**src/rtl/shift_sub_divider.sv**
```systemverilog
// Iterative unsigned restoring divider: one quotient bit per clock, valid/ready
// on both the operand and the result side, with a divide-by-zero shortcut.
module shift_sub_divider #(
    parameter int WIDTH = 8
) (
    input  logic             clk,
    input  logic             rst_n,
    input  logic             din_valid,
    output logic             din_ready,
    input  logic [WIDTH-1:0] dividend,
    input  logic [WIDTH-1:0] divisor,
    output logic             dout_valid,
    input  logic             dout_ready,
    output logic [WIDTH-1:0] quotient,
    output logic [WIDTH-1:0] remainder,
    output logic             div_by_zero
);

    localparam int CW = (WIDTH > 2) ? $clog2(WIDTH) : 1;
    localparam logic [CW-1:0] CNT_LAST = CW'(WIDTH - 1);
    localparam logic [CW-1:0] CNT_ONE  = CW'(1);

    typedef enum logic [1:0] {
        IDLE,
        CALC,
        DONE
    } state_t;

    state_t           state_q, state_d;
    logic [CW-1:0]    cnt_q, cnt_d;
    logic [WIDTH-1:0] quo_q, quo_d;
    logic [WIDTH-1:0] rem_q, rem_d;
    logic [WIDTH-1:0] dvs_q, dvs_d;
    logic             dbz_q, dbz_d;

    // The trial value needs one extra bit only for the compare; the difference
    // always fits back into WIDTH bits because it is smaller than the divisor.
    logic [WIDTH:0]   trial;

    always_ff @(posedge clk or negedge rst_n) begin
        if (!rst_n) begin
            state_q <= IDLE;
            cnt_q   <= '0;
            quo_q   <= '0;
            rem_q   <= '0;
            dvs_q   <= '0;
            dbz_q   <= 1'b0;
        end else begin
            state_q <= state_d;
            cnt_q   <= cnt_d;
            quo_q   <= quo_d;
            rem_q   <= rem_d;
            dvs_q   <= dvs_d;
            dbz_q   <= dbz_d;
        end
    end

    always_comb begin
        state_d    = state_q;
        cnt_d      = cnt_q;
        quo_d      = quo_q;
        rem_d      = rem_q;
        dvs_d      = dvs_q;
        dbz_d      = dbz_q;
        din_ready  = 1'b0;
        dout_valid = 1'b0;
        trial      = {rem_q, quo_q[WIDTH-1]};

        case (state_q)
            IDLE: begin
                din_ready = 1'b1;
                if (din_valid) begin
                    dvs_d = divisor;
                    if (divisor != '0) begin
                        quo_d   = dividend;
                        rem_d   = '0;
                        cnt_d   = CNT_LAST;
                        dbz_d   = 1'b0;
                        state_d = CALC;
                    end else begin
                        quo_d   = '1;
                        rem_d   = dividend;
                        dbz_d   = 1'b1;
                        state_d = DONE;
                    end
                end
            end
            CALC: begin
                if (trial >= {1'b0, dvs_q}) begin
                    rem_d = trial[WIDTH-1:0] - dvs_q;
                    quo_d = {quo_q[WIDTH-2:0], 1'b1};
                end else begin
                    rem_d = trial[WIDTH-1:0];
                    quo_d = {quo_q[WIDTH-2:0], 1'b0};
                end
                if (cnt_q == '0) begin
                    state_d = DONE;
                end else begin
                    cnt_d = cnt_q - CNT_ONE;
                end
            end
            DONE: begin
                dout_valid = 1'b1;
                if (dout_ready) begin
                    state_d = IDLE;
                end
            end
            default: begin
                state_d = IDLE;
            end
        endcase
    end

    assign quotient    = quo_q;
    assign remainder   = rem_q;
    assign div_by_zero = dbz_q;

endmodule

```
**config.mk**
```make
export PLATFORM = asap7
export DESIGN_NAME = shift_sub_divider
export DESIGN_NICKNAME = d
export VERILOG_FILES = /design/src/rtl/shift_sub_divider.sv
export SDC_FILE = /design/constraint.sdc
export NUM_CORES = 1
export LEC_CHECK = 0
export CORE_ASPECT_RATIO = 1.1
export CORE_MARGIN = 1.2
export CORE_UTILIZATION = 45
export CORNER = TC
export CTS_CLUSTER_SIZE = 14
export DETAILED_ROUTE_END_ITERATION = 8
export DONT_BUFFER_PORTS = 1
export HOLD_SLACK_MARGIN = 6.0
export SYNTH_ARGS = -nofsm -noshare
export SYNTH_HDL_FRONTEND = slang
export SYNTH_SLANG_ARGS = --single-unit
```
**constraint.sdc**
```tcl
# times in ps, capacitances in fF
create_clock -name clk -period 335 [get_ports clk]
set_input_delay 33.5 -clock clk [delete_from_list [all_inputs] [get_ports clk]]
set_output_delay 33.5 -clock clk [all_outputs]
set_load 5 [all_outputs]
```
**Word-level counts from Yosys, hierarchy flattened**

Cells that the tools add are included.

- Bits in registers: 30
- Input port bits: 20
- Output and inout port bits: 19
- Logic and storage cells: 44

- Add/subtract/negate cells: 2
- $lt $le $gt $ge: 1
- Equal/unequal tests: 7
- Mux-type cells: 20
- Reductions and logical operators: 8

Operators by type and width:

| cell | number |
|---|---|
| 8-bit two-way mux | 5 |
| 8-bit case mux with 2 select lines | 2 |
| 2-bit != test, second input constant | 5 |
| 9-bit by 8-bit >= comparator with 1-bit output | 1 |
| 3-bit two-way mux | 3 |
| 2-bit two-way mux | 4 |
| 8-bit nonzero test | 1 |
| 8-bit subtractor | 1 |
| 2-bit case mux with 3 select lines | 1 |
| 3-bit case mux with 2 select lines | 1 |
| 1-bit two-way mux | 4 |
| 2-bit AND reduction | 2 |
| 4-bit AND reduction | 1 |
| 3-bit logical NOT | 1 |
| 3-bit AND reduction | 1 |
| 3-bit by 1-bit subtractor with 3-bit output, second input constant | 1 |
| 2-bit by 1-bit == test with 1-bit output, second input constant | 1 |
| 2-bit == test, second input constant | 1 |
| 2-bit logical NOT | 1 |
| 2-bit nonzero test | 1 |

**Longest topological paths before layout**

Gate-level depths: netlist of the first run.

- Depth after elaboration: 4
- Depth in mapped cells: 10
- Gate-level depth less buffers: 10

**Least setup slack after synthesis of the first run**

No wires, ideal clock.

- Path type: register to register
- From: reg rem_q[0], in the netlist remainder[0]
- To: reg rem_q[0], in the netlist remainder[0]
- Library setup time: 21.5 ps
- Arrival: 305.9 ps
- Data required time: 313.5 ps
- Path slack: 7.6 ps
- Stages on the path, launching flop included: 8
- Buffers on the path: 0
- Period minus slack after synthesis: 327.4 ps
- Cell sequence: DFFASRHQNx1 > INVx1 > AO22x1 > OA211x2 > OAI21x1 > AO21x1 > XNOR2x1 > AO221x2

- Cells in the longest elaborated chain, start to end: 3

RTL lines:

| item | line | text |
|---|---|---|
| from (decl) | 32 | `logic [WIDTH-1:0] rem_q, rem_d;` |
| from (signal assigned) | 52 | `rem_q <= rem_d;` |
| 9-bit by 8-bit >= comparator with 1-bit output | 89 | `if (trial >= {1'b0, dvs_q}) begin` |
| 8-bit two-way mux | 89 |  |
| 8-bit case mux with 2 select lines | 69 | `case (state_q)` |

No other way between the ends.
A chain may end at the register's enable or synchronous reset.

**Worst setup path in the final report of the first run**

- From: reg quo_q[7], in the netlist quotient[7]
- To: reg rem_q[6], in the netlist remainder[6]

- Cells in the longest elaborated chain, start to end: 3
- Elaborated cells between the ends (all ways): 4
- Those cells by class: 1 x add/sub; 1 x order compare; 2 x mux

RTL lines:

| item | line | text |
|---|---|---|
| from (decl) | 31 | `logic [WIDTH-1:0] quo_q, quo_d;` |
| from (signal assigned) | 51 | `quo_q <= quo_d;` |
| 8-bit subtractor / 9-bit by 8-bit >= comparator with 1-bit output (equally long branches) | 90, 89 |  |
| 8-bit two-way mux * | 89 |  |
| 8-bit case mux with 2 select lines * | 69 |  |

Every way passes the cells marked *; elsewhere a longest branch is shown, timed or not.

==> key figures, run 1 <==
Status
  • Status: complete, no violations

Worst hold path
  • Endpoint of the worst hold-timing path: quotient[6]
  • Min-delay worst type: in2reg
  • Hold path startpoint: dividend[6]
  • Number of cells on the worst hold path: 4

Timing
  • Transition time at the pin with the least slew margin: 133 ps
  • Sum Neg Setup Slack: 0 ps
  • Final-layout worst hold slack: roughly 14 ps
  • Worst setup skew after layout: 5.29 ps
  • Final hold vios: 0
  • Fin crit period: 327 ps
  • Highest clock rate: between 3000 and 4000 MHz
  • Final setup vio count: 0
  • Slew headroom: around three fifths
  • Final Max Tran Viols: 0
  • Share of the clock period used by the worst path: 97.5%

Run
  • Max-cap check violation count: 0

Global routing
  • Total congestion overflow after global routing: 0
  • Combined global-route utilization of all metal layers: under 10%
  • Maximum number of pins on one net before global-route repair: 31
  • Number of global-route vias before repair: approximately 2200
  • First-pass GRT wire length: 1050 µm

Placement
  • Inst Count DP: between 300 and 400
  • Final HPWL from detailed placement: a little under 500 µm
  • Input/output buffers: 0
  • Routability congestion estimate: about 0.57

Drt
  • DR iter-0 viols: 53
  • Total via count after detailed routing: approximately 2300
  • Router iterations before antenna repair: 4
  • Final Routed Wirelength: ~650 µm
  • Count of unresolved DRC violations after routing: 0
  • Wire length per cell after detailed routing: between 1.5 and 2 µm
  • Vias per cell: 6.40
  • Count of antenna-violating nets left after detailed routing: 0

Floorplan
  • Die span in y: between 10 and 15 µm
  • Die Width: between 10 and 15 µm
  • I/O pins: 39
  • Effective utilization at floorplan: 47.5%
  • Area of the core: about 62 µm²
  • Full die area: 110 µm²
  • Std cell rows: 30

Power
  • Max rail drop VDD: 0.00543 V
  • Leakage dissipation: between 20 and 25 nW
  • Areal power density over the cells: ~27000 mW/mm²
  • PnR Total Power: slightly above 1 mW

Critical path
  • Endpoint arrival time on the critical path: between 300 and 400 ps
  • Critical setup path kind: reg2reg
  • Crit-path max FO: 4
  • Worst setup SP type: flop
  • Capturing point of the worst reg2reg path: remainder[6]
  • Reg-to-reg setup timing slack: between 8 and 9 ps
  • Source of the critical timing path: quotient[7]
  • Kind of end point of the critical path: flop
  • Reg-to-reg critical path startpoint: quotient[7]
  • Depth of the worst register-to-register path: 9
  • Data required time at the worst endpoint: around 370 ps

Logic synthesis
  • #FFs+latches synth: 30
  • Sequential share of the synthesized area: roughly two fifths
  • Top_reg_cell synth: DFFASRHQNx1
  • Number of library cell types mapped by synthesis: 36
  • Combined area of all synthesized cells: between 20 and 30 µm²
  • Fraction of registers with async set/reset: 100%
  • Syn_area_per_cell: around 0.14 µm²
  • Synthesis warning total: 1
  • Post-synthesis instance total: ~220

Cells and area
  • Total number of nets in the final design: approximately 320
  • Area growth from synthesis to layout: 25.7%
  • Final Non-Filler Cells: ~360
  • Final core area utilization: about three fifths
  • Count of inserted antenna diode cells: 0
  • Number of fill cells: around 350
  • Layout cell share with drive strength beyond 1: a little over a third

Clocking
  • Clock-pin slew on the worst setup and hold paths: between 30 and 40 ps
  • CTS tree: done
  • Clock Root Buffer: BUFx2
  • Clock H-tree levels: 2
  • Clock Sink Count: 30
  • Deepest clock path buffer count: 2
  • Worst skew pair latency: ~52 ps
  • Number of CTS-inserted buffers: 5
power by group:
part | leakage, nW | internal (mW) | switching (mW)
clock | 0.554 | 0.0222 | 0.0380
sequential | 5.23 | 0.186 | 0.0560
combinational | 18.4 | 0.364 | 0.351
placed cells by master, fill, tap and decap left out, drive strengths merged:
| master | instances |
|---|---|
| INV | 36 |
| OAI21 | 14 |
| XNOR2 | 11 |
| OR2 | 2 |
| NAND3 | 1 |
| AO221 | 14 |
| OA211 | 4 |
| AO22 | 4 |
| AOI211 | 1 |
| OR3 | 3 |
| BUF | 63 |
| NAND2 | 6 |
| FA | 1 |
| AND2 | 9 |
| OA21 | 6 |
| NOR2 | 12 |
| AOI22 | 1 |
| DFFASRHQN | 30 |
| OR4 | 2 |
| AO21 | 18 |
| AND4 | 2 |
| AO32 | 1 |
| AOI21 | 5 |
| TIEHI | 30 |
| MAJ | 2 |
| XOR2 | 3 |
| AND3 | 20 |
worst max-delay path by stage:
stage / to / slack (ps) / cells after the start
global placement: remainder[6] / 9 / 9
detailed placement: remainder[0] / 7 / 7
global route: remainder[6] / -2 / 9
floorplan: remainder[0] / 8 / 7
CTS: remainder[6] / 1 / 9
finish: remainder[6] / 8 / 9
metal layers:
layer,vias to the layer above,wire (µm),global-route usage [%]
M1,880,-,-
M6,0,0,0
M5,0,28,2.56
M4,32,60,2.55
M3,139,329,15.2
M2,1259,233,16.0
M7,-,0,0
through the flow:
stage / setup WS, ps / instance area, µm²
after floorplan: 7.62 / 30.7
after global placement: 9.14 / 33.7
after detailed placement: 6.91 / 33.7
after CTS: 1.39 / 36.3
after global routing: -1.80 / 37.0
final: 8.49 / 37.0
cell usage after synthesis (4+ instances only):
cell	count	share of area [%]
AND2x2	8	2.4
BUFx2	7	1.7
XNOR2x2	10	5.4
OA21x2	6	2.1
AO21x1	17	5.0
OAI21x1	14	5.5
AOI21x1	5	2.0
NAND2x1	5	1.5
NOR2x1	12	3.6
DFFASRHQNx1	30	39
AO22x1	4	1.8
OA211x2	4	1.6
AND3x1	20	5.9
AO221x1	11	5.4
INVx1	31	4.6
layout make-up:
type | count | area [µm²] | share of cell area [%]
Clock buffer | 7 | 0.510 | 1.38
Timing Repair Buffer | 56 | 4.48 | 12.1
Tie cell | 30 | 1.31 | 3.54
Inverter | 35 | 1.65 | 4.45
Multi-Input combinational cell | 142 | 15.9 | 42.9
Clock inverter | 1 | 0.0729 | 0.197
Tap cell | 60 | 1.75 | 4.72
Sequential cell | 30 | 11.4 | 30.7
registers in the layout, summed over array words and instances (netlist names):
register / flops
cnt_q: 3
div_by_zero: 1
dvs_q: 8
quotient: 8
remainder: 8
state_q: 2
kinds of logic after synthesis:
family | share of synthesized area, %
xor+xnor | 7.67
flops | 38.6
compound gates | 26.9
buf+inv | 7.32
fa+ha+maj | 1.58
other cells | 0.148
simple gates | 17.8
worst max-delay path, stage by stage (launching register included):
cell	delay (ps)
DFFASRHQNx1	78
AND2x2	32
FAx1	27
INVx1	16
MAJx2	30
MAJx2	30
AO221x2	39
AOI21x1	14
OA21x2	23
AO21x2	20
repair_timing:
item                                    4_1_cts  5_1_grt
hold buffers                                 29        0
gates resized for setup                       0        0
endpoints found under the setup margin        0        6
hold endpoints to repair                     52        0
setup buffers                                 0        8
Power figures use the tool's default switching activity.
==> inputs of run 2 (changes only) <==
--- a/config.mk
+++ b/config.mk
@@ -5,7 +5,7 @@
 export SDC_FILE = /design/constraint.sdc
 export NUM_CORES = 1
 export LEC_CHECK = 0
-export CORE_ASPECT_RATIO = 1.1
+export CORE_ASPECT_RATIO = 1.4
 export CORE_MARGIN = 1.2
 export CORE_UTILIZATION = 45
 export CORNER = TC
==> run 2 against run 1 <==
Effect of this change: wire length is 1.7% lower; clock-buffer cell count did not move; sequential power barely moved; critical path depth grew 1; die area is 0.45% higher; global-route usage is 0.25 points lower; setup slack better by 3.6 ps; power up 0.53%; hold slack lost 1.6 ps; utilization is 0.42 points higher; register-to-register slack gained 4 ps; clock skew decreased by 1.2 ps; critical path type unchanged; largest cell class unchanged; largest power group unchanged; highest routed layer unchanged.
==> key figures, run 2 (synthesis results as in run 1) <==
Critical path
  • Source of the critical timing path: dvs_q[0]
  • Crit path cell chain: INVx2 > AND2x2 > FAx1 > INVx1 > MAJx2 > MAJx2 > AO221x2 > AOI21x1 > OA21x2 > AO21x2
  • Capturing point of the worst reg2reg path: remainder[6]
  • Slowest cell on crit path: DFFASRHQNx1
  • Crit-path max FO: 2 (-2)
  • Worst setup SP type: flop
  • Reg-to-reg setup timing slack: 12 ps (+4 ps)
  • End of the critical path: remainder[6]
  • Kind of end point of the critical path: flop
  • Endpoint arrival time on the critical path: 358 ps (-4 ps)
  • Data required time at the worst endpoint: 370 ps (about the same)
  • Reg-to-reg critical path startpoint: dvs_q[0]
  • Critical setup path kind: reg2reg
  • Depth of the worst register-to-register path: 10 (+1)
  • Cell seen most often among critical-path stages: MAJx2
  • Delay of the slowest cell on the worst path: 68 ps (-10 ps)

Cells and area
  • Leading cell type in the layout, fill and taps excluded: BUFx2
  • Final Non-Filler Cells: 365 (+1.1%)
  • Commonest cells after routing, fill and taps aside: BUFx2 (34), INVx1 (30), DFFASRHQNx1 (30), TIEHIx1 (30), BUFx3 (24)
  • Final core area utilization: 60.1% (+0.42 points)
  • Total number of nets in the final design: 318 (-0.93%)
  • Count of inserted antenna diode cells: 0 (unchanged)
  • Area growth from synthesis to layout: 26.3%
  • Layout cell share with drive strength beyond 1: 36.0% (-0.52 points)
  • Total non-filler cell area in the finished layout: 37.2 µm² (+0.47%)

Clocking
  • CTS tree: done
  • Clock Root Buffer: BUFx2
  • Number of CTS-inserted buffers: 5 (unchanged)
  • Clock-pin slew on the worst setup and hold paths: 30 ps (-3 ps)
  • Clock Sink Count: 30 (unchanged)
  • Worst skew pair latency: 50 ps (about the same)
  • Deepest clock path buffer count: 2 (unchanged)
  • Clock H-tree levels: 2 (unchanged)

Global routing
  • Maximum number of pins on one net before global-route repair: 31 (unchanged)
  • Number of global-route vias before repair: 2214 (+1.3%)
  • Combined global-route utilization of all metal layers: 7.22% (-0.25 points)
  • First-pass GRT wire length: 1040 µm (-1.0%)
  • Total congestion overflow after global routing: 0 (unchanged)

Placement
  • Inst Count DP: 325 (+2.8%)
  • Area of placed instances: 34.0 µm² (+0.95%)
  • Routability congestion estimate: 0.622 (+8.7%)
  • Input/output buffers: 0 (unchanged)
  • Final HPWL from detailed placement: 491 µm (+1.3%)

Timing
  • Final setup vio count: 0 (unchanged)
  • RSZ-0062 raised after global routing: false
  • Transition time at the pin with the least slew margin: 131 ps (-2.59 ps)
  • Highest clock rate: 3100 MHz (+1.1%)
  • Fin crit period: 323 ps (-3.59 ps)
  • Sum Neg Setup Slack: 0 ps (unchanged)
  • Worst setup skew after layout: 4.13 ps (-1.15 ps)
  • Share of the clock period used by the worst path: 96.4% (-1.1 points)
  • Final hold vios: 0 (unchanged)
  • Final Max Tran Viols: 0 (unchanged)
  • Slew headroom: 59.1% (+0.81 points)

Drt
  • Total via count after detailed routing: 2251 (-2.6%)
  • Wire length per cell after detailed routing: 1.76 µm (-2.8%)
  • Router iterations before antenna repair: 4 (unchanged)
  • Count of unresolved DRC violations after routing: 0 (unchanged)
  • DR iter-0 viols: 45 (-15%)
  • Vias per cell: 6.17 (-3.6%)
  • Final Routed Wirelength: 641 µm (-1.7%)
  • Count of antenna-violating nets left after detailed routing: 0 (unchanged)

Power
  • Areal power density over the cells: 27500 mW/mm² (about the same)
  • Max rail drop VDD: 0.00437 V (-20%)
  • PnR Total Power: 1.02 mW (+0.53%)
  • Leakage dissipation: 24.2 nW (about the same)

Status
  • Status: complete, no violations

Floorplan
  • Std cell rows: 34 (+13%)
  • Die span in y: 12.0 µm (+10%)
  • Area of the core: 62.0 µm² (-0.23%)
  • Die Width: 9.24 µm (-8.7%)
  • Full die area: 111 µm² (+0.45%)
  • Effective utilization at floorplan: 47.6% (+0.11 points)
  • I/O pins: 39 (unchanged)

Run
  • Max-cap check violation count: 0 (unchanged)

Worst hold path
  • Min-delay worst type: in2reg
-- run 2: worst min-delay path by stage --
stage / from / depth (start not counted) / slack, ps / end
after floorplan: rst_n / 0 / 12 / cnt_q[0]
after global placement: rst_n / 0 / 13 / cnt_q[1]
after detailed placement: rst_n / 0 / 13 / cnt_q[1]
after CTS: dividend[4] / 3 / 12 / remainder[4]
after global routing: dividend[4] / 3 / 9 / remainder[4]
final: dividend[4] / 3 / 12 / remainder[4]
-- run 2: repair_timing --
item | 4_1_cts | 5_1_grt
endpoints found under the hold margin | 52 | 0
gates resized for setup | 0 | 1
setup buffers | 0 | 4
hold buffers | 29 | 0
endpoints found under the setup margin | 0 | 1
-- run 2: worst max-delay path: cells and delay by family, from the launching register on --
kind	cells	cell delay (ps)
flip-flops	1	68
buffers and inverters	2	29
adder cells (fa/ha/maj)	3	90
AO/OA/AOI/OAI	4	96
AND/OR/NAND/NOR	1	24
-- run 2: cell type report --
cell class	count	area, µm²
fillers	374	24.7
multi-input cells	142	15.9
flip-flops and latches	30	11.4
repair buffers	53	4.21
well taps	68	1.98
inverters	35	1.66
tie cells	30	1.31
clock buffers	7	0.773
-- run 2: where the power goes --
group	total, mW	internal [mW]	switching, mW
clock	0.0763	0.0401	0.0362
sequential	0.242	0.186	0.0556
combinational	0.704	0.355	0.349
total	1.02	0.581	0.441
-- run 2: through the flow --
step / hold slack, ps / setup WS [ps]
2_1_floorplan: 12.3 / 7.62
3_3_place_gp: 13.0 / 9.60
3_5_place_dp: 13.0 / 8.57
4_1_cts: 11.7 / 2.97
5_1_grt: 9.10 / 2.90
6_report: 12.4 / 12.1
-- run 2: metal layers --
metal	up-vias	wire length, µm	global-route usage (%)
M1	872	-	-
M6	0	0	0
M4	26	59	2.75
M3	119	342	15.6
M7	-	0	0
M2	1234	209	13.9
M5	0	30	2.78
==> inputs of run 3 (changes only) <==
--- a/config.mk
+++ b/config.mk
@@ -7,12 +7,13 @@
 export LEC_CHECK = 0
 export CORE_ASPECT_RATIO = 1.4
 export CORE_MARGIN = 1.2
-export CORE_UTILIZATION = 45
+export CORE_UTILIZATION = 58
 export CORNER = TC
 export CTS_CLUSTER_SIZE = 14
 export DETAILED_ROUTE_END_ITERATION = 8
 export DONT_BUFFER_PORTS = 1
 export HOLD_SLACK_MARGIN = 6.0
+export PLACE_DENSITY = 0.76
 export SYNTH_ARGS = -nofsm -noshare
 export SYNTH_HDL_FRONTEND = slang
 export SYNTH_SLANG_ARGS = --single-unit
==> constraint.sdc (replaced) <==
# times in ps, capacitances in fF
create_clock -name clk -period 355 [get_ports clk]
set_input_delay 35.5 -clock clk [delete_from_list [all_inputs] [get_ports clk]]
set_output_delay 35.5 -clock clk [all_outputs]
set_load 5 [all_outputs]
==> run 3 against run 2 <==
Effect of this change: cell area down 2.8%; clock power fell by 2%; hold slack better by 0.14 ps; die area fell by 18%; via count fell by 0.84%; critical path type unchanged; wire length fell by 0.78%; utilization increased by 15 points; non-clock buffer count fell by 10; register-to-register slack is essentially flat; combinational power shrank 9.8%; first-iteration DRC count grew 51%.
==> key figures, run 3 (synthesis results as in run 1) <==
Floorplan
  • I/O pins: 39 (unchanged)
  • Die span in y: 10.8 µm (-9.5%)
  • Area of the core: 48.1 µm² (-22%)
  • Die Width: 8.43 µm (-8.8%)
  • Effective utilization at floorplan: 61.3% (+14 points)
  • Std cell rows: 30 (-12%)
  • Full die area: 91.3 µm² (-18%)

Power
  • Areal power density over the cells: 26100 mW/mm² (-4.8%)
  • Max rail drop VDD: 0.00508 V (+16%)
  • Sequential power share: 24.9% (+1.3 points)
  • Net switching share of the total power: 44.2% (+1.1 points)
  • Internal power component: 0.528 mW (-9.2%)
  • Logic pwr share: 67.1% (-1.8 points)
  • Clock share of power: 7.9% (+0.4 points)
  • NetSw: 0.418 mW (-5.2%)
  • Leakage dissipation: 23.2 nW (-4.4%)

Timing
  • Final hold vios: 0 (unchanged)
  • RSZ-0062 raised after global routing: false
  • Worst setup skew after layout: 5.56 ps (+1.43 ps)
  • Transition time at the pin with the least slew margin: 132 ps (+1.69 ps)
  • Highest clock rate: 2910 MHz (-6.0%)
  • Fin crit period: 343 ps (+20.6 ps)
  • Minimum setup slack in the final design: 11.5 ps (-0.558 ps)
  • Share of the clock period used by the worst path: 96.8% (+0.36 points)
  • Sum Neg Setup Slack: 0 ps (unchanged)
  • Final Max Tran Viols: 0 (unchanged)
  • Slew headroom: 58.6% (-0.53 points)
  • Final setup vio count: 0 (unchanged)

Drt
  • DR iter-0 viols: 68 (+51%)
  • Wire length per cell after detailed routing: 1.83 µm (+4.1%)
  • Total via count after detailed routing: 2232 (-0.84%)
  • Count of antenna-violating nets left after detailed routing: 0 (unchanged)
  • Router iterations before antenna repair: 4 (unchanged)
  • Final Routed Wirelength: 636 µm (-0.78%)
  • Count of unresolved DRC violations after routing: 0 (unchanged)
  • Vias per cell: 6.41 (+4.0%)

Cells and area
  • Area growth from synthesis to layout: 22.7%
  • Number of fill cells: 243 (-35%)
  • Commonest cells after routing, fill and taps aside: BUFx2 (34), INVx1 (31), DFFASRHQNx1 (30), TIEHIx1 (30), AND3x1 (20)
  • Total non-filler cell area in the finished layout: 36.2 µm² (-2.8%)
  • Leading cell type in the layout, fill and taps excluded: BUFx2
  • Total number of nets in the final design: 308 (-3.1%)
  • Count of inserted antenna diode cells: 0 (unchanged)
  • Layout cell share with drive strength beyond 1: 33.7% (-2.3 points)

Clocking
  • Deepest clock path buffer count: 2 (unchanged)
  • Count of instances resized after the clock tree is built: 0 (unchanged)
  • Worst skew pair latency: 52 ps (+2 ps)
  • Clock-pin slew on the worst setup and hold paths: 29 ps (about the same)
  • Clock Sink Count: 30 (unchanged)
  • Clock Root Buffer: BUFx2
  • CTS tree: done
  • Number of CTS-inserted buffers: 5 (unchanged)
  • Clock H-tree levels: 2 (unchanged)

Critical path
  • Delay of the slowest cell on the worst path: 86 ps (+18 ps)
  • Crit-path max FO: 5 (+3)
  • Endpoint arrival time on the critical path: 378 ps (+20 ps)
  • Worst setup SP type: flop
  • Data required time at the worst endpoint: 390 ps (+20 ps)
  • Kind of end point of the critical path: flop
  • Cell seen most often among critical-path stages: MAJx2
  • Reg-to-reg setup timing slack: 12 ps (about the same)
  • Crit path cell chain: AND2x2 > FAx1 > INVx1 > MAJx2 > MAJx2 > AO221x2 > AOI21x1 > OA21x2 > AO21x2
  • Critical setup path kind: reg2reg
  • Kind of cell adding the most delay to the critical path: compound AO/OA/AOI/OAI gates
  • Slowest cell on crit path: DFFASRHQNx1
  • CP bufs+invs: 1 (-1)

Global routing
  • Maximum number of pins on one net before global-route repair: 31 (unchanged)
  • Combined global-route utilization of all metal layers: 8.91% (+1.7 points)
  • Number of global-route vias before repair: 2167 (-2.1%)
  • First-pass GRT wire length: 1030 µm (-0.39%)
  • Total congestion overflow after global routing: 0 (unchanged)

Status
  • Status: complete, no violations

Placement
  • Area of placed instances: 33.2 µm² (-2.2%)
  • Input/output buffers: 0 (unchanged)
  • Final HPWL from detailed placement: 480 µm (-2.3%)
  • Routability congestion estimate: 0.520 (-16%)
  • Pre-CTS setup slack: 18.3 ps (+9.76 ps)

Worst hold path
  • Min-delay worst type: in2reg

Run
  • Max-cap check violation count: 0 (unchanged)
==> run 3: cell count changes in the layout (fill, tap and decap cells not counted) <==
cell,delta
BUFx3,-10
INVx1,+1
INVx2,-1
INVx3,+1
==> run 3: final timing paths <==
check	cells past startpoint	end	startpoint
setup / recovery	9	remainder[6]	quotient[7]
hold / removal	3	remainder[4]	dividend[4]
setup reg to reg	9	remainder[6]	quotient[7]
hold reg to reg	1	cnt_q[2]	cnt_q[2]
max in group asynchronous	2	quotient[5]	rst_n
min in group asynchronous	2	cnt_q[2]	rst_n
==> run 3: through the flow <==
| stage | util [%] | hold slack (ps) | power [mW] | instances |
|---|---|---|---|---|
| after detailed placement | 69.0 | 14.8 | 0.849 | 311 |
| after global placement | 69.0 | 14.9 | 0.847 | 311 |
| after floorplan | - | 14.3 | 0.764 | 244 |
| after CTS | 75.2 | 11.8 | 0.946 | 348 |
| final | 75.2 | 12.6 | 0.946 | 348 |
| after global routing | 75.2 | 11.4 | 0.981 | 348 |
==> run 3: area by class of cell <==
cell class	count	area [µm²]	area share (%)
tie	30	1.31	3.63
multi-input combinational	142	15.9	44.0
clock inverter	1	0.0729	0.202
sequential	30	11.4	31.4
tap	60	1.75	4.84
timing repair buffer	43	3.34	9.23
inverter	35	1.65	4.55
clock buffer	7	0.773	2.14
==> run 3: power by group through the flow <==
stage | registers (mW) | logic (mW) | clock network (mW)
floorplan | 0.234 | 0.530 | 0
global placement | 0.238 | 0.609 | 0
detailed placement | 0.239 | 0.610 | 0
CTS | 0.235 | 0.635 | 0.0755
global route | 0.240 | 0.663 | 0.0781
finish | 0.236 | 0.635 | 0.0751
==> run 3: worst reg2reg max path: stages, from the launching register on <==
cell and delay, ps:
DFFASRHQNx1 86, AND2x2 37, FAx1 30, INVx1 17, MAJx2 31, MAJx2 31
AO221x2 40, AOI21x1 13, OA21x2 23, AO21x2 20
==> run 3: what timing repair did <==
action / 4_1_cts / 5_1_grt
hold buffers: 29 / 0
setup buffers: 0 / 0
endpoints found under the hold margin: 52 / 0
==> run 3: per-layer routing <==
metal  track usage (%)  wire (µm)  vias to the layer above
M7                   0          0                        -
M6                   0          0                        0
M5                2.70         27                        0
M4                2.96         78                       28
M3                19.0        337                      157
M2                18.5        194                     1194
M1                   -          -                      853
